$ cat src/rtl/debug_link_pkg.sv
// Shared constants for the host debug link: opcodes, status codes,
// harness command encodings and the initiator state machine encoding.
package debug_link_pkg;

  localparam logic [7:0] OP_RUN   = 8'h01;
  localparam logic [7:0] OP_STEPI = 8'h02;
  localparam logic [7:0] OP_STEPC = 8'h03;
  localparam logic [7:0] OP_LOAD  = 8'h10;
  localparam logic [7:0] OP_CLEAR = 8'h20;

  localparam logic [7:0] STS_DONE    = 8'hA1;
  localparam logic [7:0] STS_EXIT    = 8'hA2;
  localparam logic [7:0] STS_TIMEOUT = 8'hA3;
  localparam logic [7:0] STS_BAD_OP  = 8'hAE;

  localparam logic [3:0] DBG_IDLE  = 4'd0;
  localparam logic [3:0] DBG_RUN   = 4'd1;
  localparam logic [3:0] DBG_STEPI = 4'd2;
  localparam logic [3:0] DBG_STEPC = 4'd3;

  typedef enum logic [3:0] {
    S_IDLE,
    S_ADDR_HI,
    S_ADDR_LO,
    S_LEN,
    S_DATA,
    S_CLEAR,
    S_ISSUE,
    S_WAIT,
    S_RESP
  } state_t;

  function automatic logic [3:0] op_to_dbg(input logic [7:0] op);
    case (op)
      OP_RUN:   return DBG_RUN;
      OP_STEPI: return DBG_STEPI;
      OP_STEPC: return DBG_STEPC;
      default:  return DBG_IDLE;
    endcase
  endfunction

  // States that take a byte from the host link.
  function automatic logic accepts_rx(input state_t s);
    return (s == S_IDLE) || (s == S_ADDR_HI) || (s == S_ADDR_LO) ||
           (s == S_LEN) || (s == S_DATA);
  endfunction

endpackage

$ cat src/rtl/debug_link_timer.sv
// Loadable up-counter with clear and enable; tc_o flags the last cycle
// of the timeout window (count == TIMEOUT_CYCLES-1).
module debug_link_timer #(
  parameter int TIMEOUT_CYCLES = 1_000_000,
  parameter int CNT_W          = $clog2(TIMEOUT_CYCLES)
) (
  input  logic             clk,
  input  logic             reset,
  input  logic             clear_i,
  input  logic             load_i,
  input  logic [CNT_W-1:0] load_val_i,
  input  logic             en_i,
  output logic             tc_o
);

  localparam logic [CNT_W-1:0] TC_VAL = CNT_W'(TIMEOUT_CYCLES - 1);

  logic [CNT_W-1:0] count_q;
  logic [CNT_W-1:0] count_d;

  always_comb begin
    count_d = count_q;
    if (clear_i) begin
      count_d = '0;
    end else if (load_i) begin
      count_d = load_val_i;
    end else if (en_i) begin
      count_d = count_q + CNT_W'(1);
    end
  end

  always_ff @(posedge clk) begin
    if (reset) begin
      count_q <= '0;
    end else begin
      count_q <= count_d;
    end
  end

  assign tc_o = (count_q == TC_VAL);

endmodule

$ cat src/rtl/debug_cmd_initiator.sv
// Host-side command sequencer for the CPU debug harness: decodes host bytes,
// programs the code ROM, issues run/step commands and returns one status byte.
//
// state   | meaning
// IDLE    | waiting for an opcode byte
// ADDR_HI | LOAD: expecting address high nibble byte
// ADDR_LO | LOAD: expecting address low byte
// LEN     | LOAD: expecting byte count (0 = 256)
// DATA    | LOAD: one ROM write per accepted byte
// CLEAR   | ROM clear pulse active
// ISSUE   | harness command pulse active, timer cleared
// WAIT    | waiting for exit, completion or timeout
// RESP    | status byte offered until consumed
module debug_cmd_initiator
  import debug_link_pkg::*;
#(
  parameter int TIMEOUT_CYCLES = 1_000_000,
  parameter int ADDR_W         = 12
) (
  input  logic              clk,
  input  logic              reset,
  input  logic [7:0]        rx_data,
  input  logic              rx_valid,
  output logic              rx_ready,
  output logic [7:0]        tx_data,
  output logic              tx_valid,
  input  logic              tx_ready,
  output logic [3:0]        debug_cmd,
  output logic [7:0]        code_rom_data_out,
  output logic [ADDR_W-1:0] code_rom_addr_out,
  output logic              program_rom_mode,
  output logic              reset_code_rom_n,
  input  logic              command_complete,
  input  logic              exit_signal
);

  localparam int CNT_W = $clog2(TIMEOUT_CYCLES);

  state_t            state_q, state_d;
  logic              rx_ready_q, rx_ready_d;
  logic [7:0]        tx_data_q, tx_data_d;
  logic              tx_valid_q, tx_valid_d;
  logic [3:0]        debug_cmd_q, debug_cmd_d;
  logic [7:0]        rom_data_q, rom_data_d;
  logic [ADDR_W-1:0] rom_addr_q, rom_addr_d;
  logic              rom_we_q, rom_we_d;
  logic              rom_clr_n_q, rom_clr_n_d;
  logic [3:0]        addr_hi_q, addr_hi_d;
  logic [ADDR_W-1:0] addr_ptr_q, addr_ptr_d;
  logic [8:0]        remain_q, remain_d;

  logic rx_fire;
  logic tx_fire;
  logic timer_clr;
  logic timer_en;
  logic timer_tc;

  debug_link_timer #(
    .TIMEOUT_CYCLES(TIMEOUT_CYCLES),
    .CNT_W         (CNT_W)
  ) u_timer (
    .clk       (clk),
    .reset     (reset),
    .clear_i   (timer_clr),
    .load_i    (1'b0),
    .load_val_i({CNT_W{1'b0}}),
    .en_i      (timer_en),
    .tc_o      (timer_tc)
  );

  assign rx_fire = rx_valid && rx_ready_q;
  assign tx_fire = tx_valid_q && tx_ready;

  always_comb begin
    state_d     = state_q;
    tx_data_d   = tx_data_q;
    tx_valid_d  = tx_valid_q;
    debug_cmd_d = DBG_IDLE;
    rom_data_d  = rom_data_q;
    rom_addr_d  = rom_addr_q;
    rom_we_d    = 1'b0;
    rom_clr_n_d = 1'b1;
    addr_hi_d   = addr_hi_q;
    addr_ptr_d  = addr_ptr_q;
    remain_d    = remain_q;
    timer_clr   = 1'b0;
    timer_en    = 1'b0;

    case (state_q)
      S_IDLE: begin
        if (rx_fire) begin
          case (rx_data)
            OP_RUN, OP_STEPI, OP_STEPC: begin
              state_d     = S_ISSUE;
              debug_cmd_d = op_to_dbg(rx_data);
            end
            OP_LOAD:  state_d = S_ADDR_HI;
            OP_CLEAR: begin
              state_d     = S_CLEAR;
              rom_clr_n_d = 1'b0;
            end
            default: begin
              state_d    = S_RESP;
              tx_valid_d = 1'b1;
              tx_data_d  = STS_BAD_OP;
            end
          endcase
        end
      end
      S_ADDR_HI: begin
        if (rx_fire) begin
          addr_hi_d = rx_data[3:0];
          state_d   = S_ADDR_LO;
        end
      end
      S_ADDR_LO: begin
        if (rx_fire) begin
          addr_ptr_d = ADDR_W'({addr_hi_q, rx_data});
          state_d    = S_LEN;
        end
      end
      S_LEN: begin
        if (rx_fire) begin
          remain_d = (rx_data == 8'h00) ? 9'd256 : {1'b0, rx_data};
          state_d  = S_DATA;
        end
      end
      S_DATA: begin
        if (rx_fire) begin
          rom_we_d   = 1'b1;
          rom_data_d = rx_data;
          rom_addr_d = addr_ptr_q;
          addr_ptr_d = addr_ptr_q + ADDR_W'(1);
          remain_d   = remain_q - 9'd1;
          if (remain_q == 9'd1) begin
            state_d    = S_RESP;
            tx_valid_d = 1'b1;
            tx_data_d  = STS_DONE;
          end
        end
      end
      S_CLEAR: begin
        state_d    = S_RESP;
        tx_valid_d = 1'b1;
        tx_data_d  = STS_DONE;
      end
      S_ISSUE: begin
        timer_clr = 1'b1;
        state_d   = S_WAIT;
      end
      S_WAIT: begin
        // Exit outranks completion, and completion outranks the timeout.
        timer_en = 1'b1;
        if (exit_signal) begin
          state_d    = S_RESP;
          tx_valid_d = 1'b1;
          tx_data_d  = STS_EXIT;
        end else if (command_complete) begin
          state_d    = S_RESP;
          tx_valid_d = 1'b1;
          tx_data_d  = STS_DONE;
        end else if (timer_tc) begin
          state_d    = S_RESP;
          tx_valid_d = 1'b1;
          tx_data_d  = STS_TIMEOUT;
        end
      end
      S_RESP: begin
        if (tx_fire) begin
          tx_valid_d = 1'b0;
          state_d    = S_IDLE;
        end
      end
      default: state_d = S_IDLE;
    endcase

    rx_ready_d = accepts_rx(state_d);
  end

  always_ff @(posedge clk) begin
    if (reset) begin
      state_q     <= S_IDLE;
      rx_ready_q  <= 1'b0;
      tx_data_q   <= 8'h00;
      tx_valid_q  <= 1'b0;
      debug_cmd_q <= DBG_IDLE;
      rom_data_q  <= 8'h00;
      rom_addr_q  <= '0;
      rom_we_q    <= 1'b0;
      rom_clr_n_q <= 1'b1;
      addr_hi_q   <= 4'h0;
      addr_ptr_q  <= '0;
      remain_q    <= 9'd0;
    end else begin
      state_q     <= state_d;
      rx_ready_q  <= rx_ready_d;
      tx_data_q   <= tx_data_d;
      tx_valid_q  <= tx_valid_d;
      debug_cmd_q <= debug_cmd_d;
      rom_data_q  <= rom_data_d;
      rom_addr_q  <= rom_addr_d;
      rom_we_q    <= rom_we_d;
      rom_clr_n_q <= rom_clr_n_d;
      addr_hi_q   <= addr_hi_d;
      addr_ptr_q  <= addr_ptr_d;
      remain_q    <= remain_d;
    end
  end

  assign rx_ready          = rx_ready_q;
  assign tx_data           = tx_data_q;
  assign tx_valid          = tx_valid_q;
  assign debug_cmd         = debug_cmd_q;
  assign code_rom_data_out = rom_data_q;
  assign code_rom_addr_out = rom_addr_q;
  assign program_rom_mode  = rom_we_q;
  assign reset_code_rom_n  = rom_clr_n_q;

endmodule

$ cat config.mk
export PLATFORM = asap7
export DESIGN_NAME = debug_cmd_initiator
export DESIGN_NICKNAME = d
export VERILOG_FILES = /design/src/rtl/debug_link_pkg.sv /design/src/rtl/debug_link_timer.sv /design/src/rtl/debug_cmd_initiator.sv
export SDC_FILE = /design/constraint.sdc
export NUM_CORES = 1
export LEC_CHECK = 0
export BUFFER_PORTS_ARGS = -buffer_cell BUFx2_ASAP7_75t_R
export CAP_MARGIN = 15
export CORE_MARGIN = 0.75
export CORE_UTILIZATION = 60
export CORNER = BC
export DETAILED_ROUTE_END_ITERATION = 7
export HOLD_SLACK_MARGIN = 15.0
export PLACE_DENSITY = 0.82
export SYNTH_ARGS = -nofsm -noshare
export SYNTH_HDL_FRONTEND = slang
export SYNTH_HIERARCHICAL = 1
export SYNTH_MINIMUM_KEEP_SIZE = 0
export SYNTH_SLANG_ARGS = --single-unit
$ cat constraint.sdc
# times in ps, capacitances in fF
create_clock -name clk -period 341 [get_ports clk]
set_input_delay 68.2 -clock clk [delete_from_list [all_inputs] [get_ports clk]]
set_output_delay 68.2 -clock clk [all_outputs]
set_load 1 [all_outputs]
==> results of run 1 <==
-- metrics by stage --
step | setup slack (ps) | power (uW) | hold WS (ps) | cells
2_1_floorplan | 82.7 | 565 | 35.4 | 596
3_3_place_gp | 65.2 | 586 | 37.2 | 680
3_5_place_dp | 61.5 | 589 | 37.3 | 680
4_1_cts | 63.0 | 783 | 36.0 | 695
5_1_grt | 52.5 | 805 | 34.6 | 695
6_report | 61.9 | 783 | 36.9 | 695
-- layout by cell type (no fill, tap or decap), types with 2 or more instances in the layout --
cell type / count
OR4x2: 3
AND3x1: 24
AO21x1: 30
INVx3: 3
OR5x1: 4
OA22x2: 3
AO31x2: 2
AO22x1: 12
BUFx4: 9
NOR2x1: 26
NOR3x1: 9
DFFHQNx1: 79
TIELOx1: 25
BUFx4f: 2
AOI211x1: 4
OR4x1: 23
OA31x2: 2
OR3x1: 47
AOI21x1: 12
OA211x2: 37
NAND2x1: 40
AND4x1: 8
INVx1: 61
OAI22x1: 3
OR2x2: 10
BUFx3: 8
XOR2x2: 2
OR3x4: 2
AND2x2: 22
XNOR2x2: 3
AO32x1: 9
OAI21x1: 13
BUFx2: 46
OA21x2: 25
AOI221x1: 2
AND5x1: 2
-- per-layer routing --
| metal | global-route usage [%] | share of wire [%] |
|---|---|---|
| M2 | 25.0 | 39 |
| M4 | 3.66 | 10 |
| M7 | 0 | 0 |
| M3 | 20.6 | 48 |
| M5 | 2.52 | 2.9 |
| M6 | 0 | 0 |
-- registers in the layout, summed over array words and instances (netlist names) --
signal	cells
addr_hi_q	4
addr_ptr_q	12
code_rom_addr_out	12
code_rom_data_out	8
debug_cmd	2
program_rom_mode	1
remain_q	9
reset_code_rom_n	1
rx_ready	1
state_q	4
tx_data	4
tx_valid	1
u_timer/count_q	20
-- worst reg2reg max path: cells and delay by family (launching register included) --
family,cells,stage delay (ps)
AO/OA/AOI/OAI,1,29
AND/OR/NAND/NOR,7,187
flip-flops,1,49
buffers and inverters,1,6
-- worst paths after layout --
| path | from | end | depth (start not counted) |
|---|---|---|---|
| worst max-delay path | u_timer/count_q[2]$_SDFFE_PP0P_ | state_q[3]$_SDFF_PP0_ | 9 |
| worst min-delay path | tx_data[5]$_SDFFE_PP0P_ | tx_data[5]$_SDFFE_PP0P_ | 1 |
| worst max register to register | u_timer/count_q[2]$_SDFFE_PP0P_ | state_q[3]$_SDFF_PP0_ | 9 |
| worst min register to register | tx_data[5]$_SDFFE_PP0P_ | tx_data[5]$_SDFFE_PP0P_ | 1 |
-- cell families (layout without fill, tap and decap cells) --
group / after synthesis / in the layout / share of synthesized area, %
buf+inv: 109 / 130 / 9.23
xor+xnor: 5 / 5 / 1.15
flops: 79 / 79 / 33.1
other cells: 1 / 25 / 0.0629
simple gates: 222 / 222 / 30.1
compound gates: 156 / 156 / 26.3
-- power by group --
group / internal, uW / switching (uW) / leakage [uW]
Sequential: 379 / 24.0 / 0.0129
Combinational: 77.7 / 97.0 / 0.0323
Clock: 85.3 / 120 / 0.00105
-- final cells by class --
class                   count  area, um2
inverters                  61       2.67
tie cells                  25       1.09
well taps                  78       2.27
clock buffers              12       1.22
multi-input cells         383       40.0
flip-flops and latches     79       23.0
fillers                   624       38.5
repair buffers             54       4.13
clock inverters             3      0.219
==> flow_metrics.py, run 1 <==
metrics = {
    "outcome": {
        "status": "completed",
    },
    "route": {
        "vias_per_cell": 7.45,
        "ant_nets": 0,
        "wl_m3_um": 604,
        "routed_wl_um": 1260,
        "drc_errors": 0,
        "vias": 5181,
        "wl_per_cell_um": 1.82,
        "wl_m4_um": 127,
        "m2_length_um": 495,
        "drtIter0Drc": 132,
        "dr.pass1.iters": 4,
    },
    "floorplanning": {
        "fp.dieH_um": 12.3,
        "die_area_um2": 150,
        "initial_core_util_pct": 61.4,
        "rows": 39,
        "core_region_area_um2": 113,
        "die_w_um": 12.3,
        "io_pins": 50,
    },
    "final_layout": {
        "syn_to_final_growth_pct": 7.40,
        "final_nets": 627,
        "final_design_area_no_fill_um2": 74.6,
        "drive_gt1_share_pct": 29.7,
        "antenna_cells": 0,
        "post-route-util_pct": 66.0,
    },
    "clock_tree": {
        "clockRootBuffer": "BUFx4",
        "cts_htree_levels": 3,
        "cts_buffer_depth": 2,
        "cts_tree": "done",
        "cts_resized": 0,
        "cts_buffers": 9,
        "hold_buffers": 0,
        "clk_latency_ps": 48,
        "cts_setup_buffers": 0,
        "clk_pin_slew_worst_paths_ps": 18,
        "clock_sinks": 79,
    },
    "synthesis": {
        "yosys_warnings": 33,
        "synth_sequential_area_ratio_pct": 33.1,
        "ys_async_sr_fraction_pct": 0,
        "synth_ff_type": "DFFHQNx1",
        "synth_top_cell_by_area": "DFFHQNx1",
        "synth_area_um2": 69.5,
        "synth_commonest_cells": "79 x DFFHQNx1, 61 x INVx1, 47 x OR3x1, 43 x BUFx2, 40 x NAND2x1",
        "syn_area_per_cell_um2": 0.122,
        "synth_most_common_cell": "DFFHQNx1",
        "ys_seq_elements": 79,
        "synth_area_leaders": "DFFHQNx1 33%, OA211x2 6.2%, OR3x1 5.9%",
        "ys_types": 38,
        "yosys.area.top_type_share_pct": 33.1,
        "syn_inst": 572,
    },
    "setup_path": {
        "endpoint_kind": "flop",
        "slowest_delay_ps": 49,
        "cpMostUsedCell": "OR4x1",
        "crit_fanout": 9,
        "worstSetupPathType": "flop to flop",
        "crit_slowest_cell": "OR4x1",
        "cp.required_ps": 379,
        "crit_buf_inv": 1,
        "setup.worst_path.start_class": "flop",
        "crit_chain": "OR4x1, OR2x2, INVx1, AND3x1, OR4x1, NOR3x1, OR4x1, OA21x2, NOR2x1",
        "arrival_ps": 318,
        "reg2reg_slack_ps": 62,
        "crit_family": "simple AND/OR/NAND/NOR gates",
    },
    "grt": {
        "grt_max_degree": 43,
        "track_usage_pct": 10.6,
        "grt_pass1_wl_um": 2120,
        "overflow": 0,
        "grt_pass1_vias": 4777,
    },
    "timing": {
        "tightest_slew_ps": 113,
        "final-setup-viol-count": 0,
        "fmax_mhz": 3580,
        "hold_viol": 0,
        "max_slew_margin_pct": 64.7,
        "rsz0062_at_grt": "false",
        "drv_slew": 0,
        "finClkSkew_ps": 3.37,
        "fin_tns_setup_ps": 0,
        "min_period_over_period_pct": 81.9,
        "min_period_ps": 279,
    },
    "flow_run": {
        "drv_cap": 0,
    },
    "placed_design": {
        "place.gp.congestion": 0.567,
        "io_buffers": 45,
        "place_area_um2": 73.2,
        "dpl.hpwl_um": 907,
    },
    "worst_hold_path": {
        "hold_path_class": "flop to flop",
    },
    "power_and_ir_drop": {
        "p_leak_uw": 0.0463,
        "vdd_ir_drop_max_uv": 6500,
        "p_per_area_mw_per_mm2": 10500,
    },
}
No activity file was read; power rests on OpenSTA's default activity.
==> inputs of run 2 (changes only) <==
==> constraint.sdc (replaced) <==
# times in ps, capacitances in fF
create_clock -name clk -period 290 [get_ports clk]
set_input_delay 58 -clock clk [delete_from_list [all_inputs] [get_ports clk]]
set_output_delay 58 -clock clk [all_outputs]
set_load 1 [all_outputs]
==> run 2 against run 1 <==
Sequential share of layout area fell by 0.53 points; clock skew about the same; critical path depth decreased by 1; via count grew 2.3%; cell area up 1.8%; die area is the same; fmax grew 8.3%; setup slack got worse by 30 ps; final cell count up 1.7%; combinational power is 21% higher; clock-buffer cell count decreased by 1; critical endpoint unchanged.
==> flow_metrics.py, run 2 (same netlist as run 1, synthesis figures left out) <==
metrics = {
    "final_layout": {
        "seq_area_um2": 23.0,
        "largest_register": "u_timer/count_q",
        "final_common_cell": "DFFHQNx1",
        "antenna_cells": 0,
        "largest_register_ffs": 20,
        "final_cells": 707,
        "layout_common_cells": "79 x DFFHQNx1, 61 x INVx1, 47 x OR3x1, 46 x BUFx2, 40 x NAND2x1",
        "final_nets": 639,
        "post-route-util_pct": 67.1,
        "multi_input_area_um2": 40.0,
        "drive_gt1_share_pct": 31.0,
        "nFillCells": 602,
        "final_design_area_no_fill_um2": 76.0,
        "syn_to_final_growth_pct": 9.29,
    },
    "clock_tree": {
        "cts_buffers": 9,
        "clockRootBuffer": "BUFx4",
        "cts_setup_buffers": 0,
        "hold_buffers": 0,
        "cts_tree": "done",
        "clk_latency_ps": 48,
        "clock_sinks": 79,
        "cts_htree_levels": 3,
        "cts_resized": 0,
        "clk_pin_slew_worst_paths_ps": 19,
        "cts_buffer_depth": 2,
    },
    "worst_hold_path": {
        "min-delay-start": "rx_data[1]",
        "hold_path_class": "input pin to flop",
        "worstHoldPathCells": 2,
        "hold-path-endpoint": "debug_cmd[1]$_SDFF_PP0_",
    },
    "power_and_ir_drop": {
        "p_int_uw": 671,
        "pwr-share-clk_pct": 29.5,
        "seqPwrFrac_pct": 48.6,
        "vdd_ir_drop_max_uv": 6190,
        "p_leak_uw": 0.0480,
        "p_per_area_mw_per_mm2": 12700,
        "comb_power_share_pct": 21.9,
        "sw_frac_of_total_pct": 30.4,
        "p_switching_uw": 294,
    },
    "route": {
        "drtIter0Drc": 146,
        "m2_length_um": 499,
        "vias_per_cell": 7.50,
        "vias": 5302,
        "dr.pass1.iters": 4,
        "wl_per_cell_um": 1.80,
        "wl_m4_um": 140,
        "ant_nets": 0,
        "routed_wl_um": 1270,
        "drc_errors": 0,
        "wl_m3_um": 589,
    },
    "timing": {
        "fmax_mhz": 3880,
        "min_period_ps": 258,
        "finalWorstSetupSlack_ps": 32.2,
        "rsz0062_at_grt": "false",
        "tightest_slew_ps": 94.2,
        "min_period_over_period_pct": 88.9,
        "max_slew_margin_pct": 70.6,
        "final-setup-viol-count": 0,
        "finClkSkew_ps": 3.42,
        "drv_slew": 0,
        "fin_tns_setup_ps": 0,
        "hold_viol": 0,
    },
    "grt": {
        "track_usage_pct": 10.5,
        "overflow": 0,
        "grt_max_degree": 43,
        "grt_pass1_vias": 4730,
        "grt_pass1_wl_um": 2090,
    },
    "setup_path": {
        "crit_chain": "AND4x1, AND5x1, AND3x1, OR4x1, NOR3x1, OR4x1, OA21x2, NOR2x1",
        "worstSetupPathType": "flop to flop",
        "reg2regPathDepth": 8,
        "setup.worst_path.start_class": "flop",
        "crit_slowest_cell": "DFFHQNx1",
        "cpMostUsedCell": "OR4x1",
        "reg2reg_slack_ps": 32,
        "arrival_ps": 297,
        "cp.required_ps": 330,
        "endpoint_kind": "flop",
        "reg2reg_from": "u_timer/count_q[13]$_SDFFE_PP0P_",
        "slowest_delay_ps": 52,
        "crit_fanout": 8,
        "worstReg2RegEnd": "state_q[3]$_SDFF_PP0_",
    },
    "placed_design": {
        "place_area_um2": 74.2,
        "dpl.cell_count": 692,
        "pre_cts_slack_ps": 30.9,
        "place.gp.congestion": 0.575,
        "io_buffers": 45,
        "dpl.hpwl_um": 927,
    },
    "floorplanning": {
        "fp.dieH_um": 12.3,
        "die_area_um2": 150,
        "io_pins": 50,
        "rows": 39,
        "die_w_um": 12.3,
        "core_region_area_um2": 113,
        "initial_core_util_pct": 61.4,
    },
    "flow_run": {
        "drv_cap": 0,
    },
    "outcome": {
        "status": "completed",
    },
}
## run 2: routing by layer
metal / share of wire [%] / vias up / global-route usage (%)
M1: - / 2103 / -
M2: 39 / 2812 / 25.9
M3: 46 / 336 / 19.6
M4: 11 / 49 / 2.49
M5: 3.4 / 2 / 3.77
M6: 0 / 0 / 0
M7: 0 / - / 0
## run 2: power by group through the flow
stage,combinational (uW),clock (uW),sequential [uW]
global placement,207,0,485
finish,211,285,469
global route,221,299,470
floorplan,187,0,477
CTS,210,287,469
detailed placement,210,0,485
## run 2: worst max-delay path: cells and delay by family, from the launching register on
kind | cells | cell delay [ps]
DFF | 1 | 52
AOI/OAI and AO/OA | 1 | 28
and+or+nand+nor | 7 | 168
## run 2: cell type report
cell class                 count  share of cell area, %
multi-input combinational    383                   52.7
sequential                    79                   30.3
timing repair buffer          66                   6.74
inverter                      61                   3.51
tap                           78                   2.99
clock buffer                  11                   1.88
tie                           25                   1.44
clock inverter                 4                  0.441
## run 2: worst max path at each step
stage | startpoint | endpoint
floorplan | u_timer/count_q[2]$_SDFFE_PP0P_ | tx_data[3]$_SDFFE_PP0P_
global placement | u_timer/count_q[13]$_SDFFE_PP0P_ | state_q[3]$_SDFF_PP0_
detailed placement | u_timer/count_q[13]$_SDFFE_PP0P_ | tx_data[3]$_SDFFE_PP0P_
CTS | u_timer/count_q[13]$_SDFFE_PP0P_ | state_q[3]$_SDFF_PP0_
global route | u_timer/count_q[13]$_SDFFE_PP0P_ | state_q[3]$_SDFF_PP0_
finish | u_timer/count_q[13]$_SDFFE_PP0P_ | state_q[3]$_SDFF_PP0_
## run 2: per-stage QoR
step	total power (uW)	hold slack, ps
after CTS	967	24.1
after detailed placement	695	38.6
final	965	24.9
after floorplan	665	35.4
after global routing	990	23.1
after global placement	692	36.9
==> inputs of run 3 (changes only) <==
--- a/config.mk
+++ b/config.mk
@@ -8,11 +8,11 @@
 export BUFFER_PORTS_ARGS = -buffer_cell BUFx2_ASAP7_75t_R
 export CAP_MARGIN = 15
 export CORE_MARGIN = 0.75
-export CORE_UTILIZATION = 60
+export CORE_UTILIZATION = 45
 export CORNER = BC
 export DETAILED_ROUTE_END_ITERATION = 7
 export HOLD_SLACK_MARGIN = 15.0
-export PLACE_DENSITY = 0.82
+export PLACE_DENSITY = 0.65
 export SYNTH_ARGS = -nofsm -noshare
 export SYNTH_HDL_FRONTEND = slang
 export SYNTH_HIERARCHICAL = 1
==> constraint.sdc (replaced) <==
# times in ps, capacitances in fF
create_clock -name clk -period 243 [get_ports clk]
set_input_delay 48.6 -clock clk [delete_from_list [all_inputs] [get_ports clk]]
set_output_delay 48.6 -clock clk [all_outputs]
set_load 1 [all_outputs]
==> run 3 against run 2 <==
Critical path type unchanged; clock-buffer cell count is 3 higher; first-iteration DRC count rose by 14%; fmax is 9.2% higher.
==> flow_metrics.py, run 3 (same netlist as run 1, synthesis figures left out) <==
metrics = {
    "power_and_ir_drop": {
        "vdd_ir_drop_max_uv": 4740,
        "p_per_area_mw_per_mm2": 16600,
        "p_leak_uw": 0.0533,
        "power.total_uw": 1330,
    },
    "route": {
        "routed_wl_um": 1420,
        "ant_nets": 0,
        "wl_per_cell_um": 1.90,
        "dr.pass1.iters": 4,
        "drc_errors": 0,
        "drtIter0Drc": 167,
        "vias_per_cell": 7.29,
        "vias": 5446,
    },
    "final_layout": {
        "antenna_cells": 0,
        "post-route-util_pct": 53.1,
        "drive_gt1_share_pct": 34.1,
        "syn_to_final_growth_pct": 15.3,
        "largest_register": "u_timer/count_q",
        "largest_register_ffs": 20,
        "final_nets": 667,
        "layout_common_cells": "79 x DFFHQNx1, 61 x INVx1, 47 x OR3x1, 45 x BUFx2, 43 x BUFx3",
        "final_common_cell": "DFFHQNx1",
    },
    "worst_hold_path": {
        "min-delay-start": "rx_data[1]",
        "hold_path_class": "input pin to flop",
    },
    "floorplanning": {
        "rows": 45,
        "initial_core_util_pct": 46.1,
        "die_area_um2": 194,
        "core_region_area_um2": 151,
        "fp.dieH_um": 13.9,
        "io_pins": 50,
        "die_w_um": 13.9,
    },
    "setup_path": {
        "crit_buf_inv": 2,
        "slowest_delay_ps": 41,
        "crit_family": "simple AND/OR/NAND/NOR gates",
        "cpMostUsedCell": "OR4x1",
        "endpoint_kind": "flop",
        "crit_slowest_cell": "OR4x2",
        "cp.required_ps": 279,
        "crit_fanout": 6,
        "reg2reg_from": "u_timer/count_q[5]$_SDFFE_PP0P_",
        "worstSetupPathType": "flop to flop",
        "setup.worst_path.start_class": "flop",
        "crit_chain": "OR4x1, OR2x2, INVx1, AND3x1, OR4x1, NOR3x1, OR4x2, BUFx6f, AOI211x1",
        "arrival_ps": 272,
        "crit_start": "u_timer/count_q[5]$_SDFFE_PP0P_",
    },
    "clock_tree": {
        "cts_buffers": 9,
        "clockRootBuffer": "BUFx4",
        "clk_latency_ps": 48,
        "cts_htree_levels": 3,
        "clk_pin_slew_worst_paths_ps": 19,
        "cts_buffer_depth": 2,
        "clock_sinks": 79,
        "cts_setup_buffers": 0,
        "cts_tree": "done",
    },
    "grt": {
        "grt_max_degree": 43,
        "track_usage_pct": 9.23,
        "overflow": 0,
        "grt_use_m4_pct": 2.43,
        "grt_pass1_vias": 4990,
        "grtUsagem2_pct": 20.2,
        "gr-max-usage-layer": "M2",
        "grt_pass1_wl_um": 2330,
        "use_m3_pct": 19.3,
    },
    "timing": {
        "final-setup-viol-count": 0,
        "drv_slew": 0,
        "finClkSkew_ps": 2.84,
        "fmax_mhz": 4240,
        "fin_tns_setup_ps": 0,
        "rsz0062_at_grt": "true",
        "max_slew_margin_pct": 79.6,
        "hold_viol": 0,
        "tightest_slew_ps": 65.3,
        "min_period_over_period_pct": 97.1,
        "min_period_ps": 236,
    },
    "placed_design": {
        "dpl.hpwl_um": 1040,
        "place.gp.congestion": 0.565,
        "io_buffers": 45,
    },
    "flow_run": {
        "drv_cap": 0,
    },
    "outcome": {
        "status": "completed",
    },
}
-- run 3: cell types whose count changed in the layout (fill, tap and decap cells not counted) --
cell,previous run,this run
BUFx3,21,43
BUFx6f,0,6
BUFx12,0,2
INVx3,3,1
OR4x1,23,22
BUFx24,1,3
INVx6,1,0
OR4x2,3,4
BUFx2,46,45
-- run 3: path summary, 6_finish.rpt --
check	cells past startpoint	end	slack [ps]
worst max-delay path	9	tx_data[1]$_SDFFE_PP0P_	7
worst min-delay path	2	debug_cmd[1]$_SDFF_PP0_	18
worst max register to register	9	tx_data[1]$_SDFFE_PP0P_	7
worst min register to register	1	tx_data[5]$_SDFFE_PP0P_	38
-- run 3: repair_timing --
action                                  4_1_cts  5_1_grt
endpoints found under the setup margin        0        6
hold buffers                                  0        0
resized for setup                             0        1
-- run 3: per-stage QoR --
| step | area [um2] | hold slack, ps | std cells | setup WS (ps) |
|---|---|---|---|---|
| after CTS | 80.1 | 16.6 | 747 | 0.184 |
| after detailed placement | 77.3 | 36.9 | 732 | -4.40 |
| after floorplan | 70.6 | 35.4 | 596 | -9.18 |
| after global placement | 77.3 | 36.5 | 732 | -0.327 |
| final | 80.1 | 18.0 | 747 | 6.99 |
| after global routing | 80.1 | 15.8 | 747 | -1.32 |
-- run 3: final cells by class --
class	count	area, um2
tie cells	25	1.09
multi-input cells	383	40.0
well taps	90	2.62
fillers	829	70.8
inverters	61	2.67
clock inverters	1	0.0729
flip-flops and latches	79	23.0
repair buffers	94	7.92
clock buffers	14	2.70
-- run 3: power by group --
group          switching, uW  internal [uW]  leakage [uW]
Combinational            151            132        0.0378
Clock                    185            309       0.00256
Sequential              24.4            530        0.0129
Total                    360            972        0.0533
-- run 3: layer usage --
| layer | share of wire, % | wire length, um |
|---|---|---|
| M2 | 37 | 531 |
| M3 | 50 | 718 |
| M4 | 9.3 | 132 |
| M5 | 2.9 | 41 |
| M6 | 0 | 0 |
| M7 | 0 | 0 |
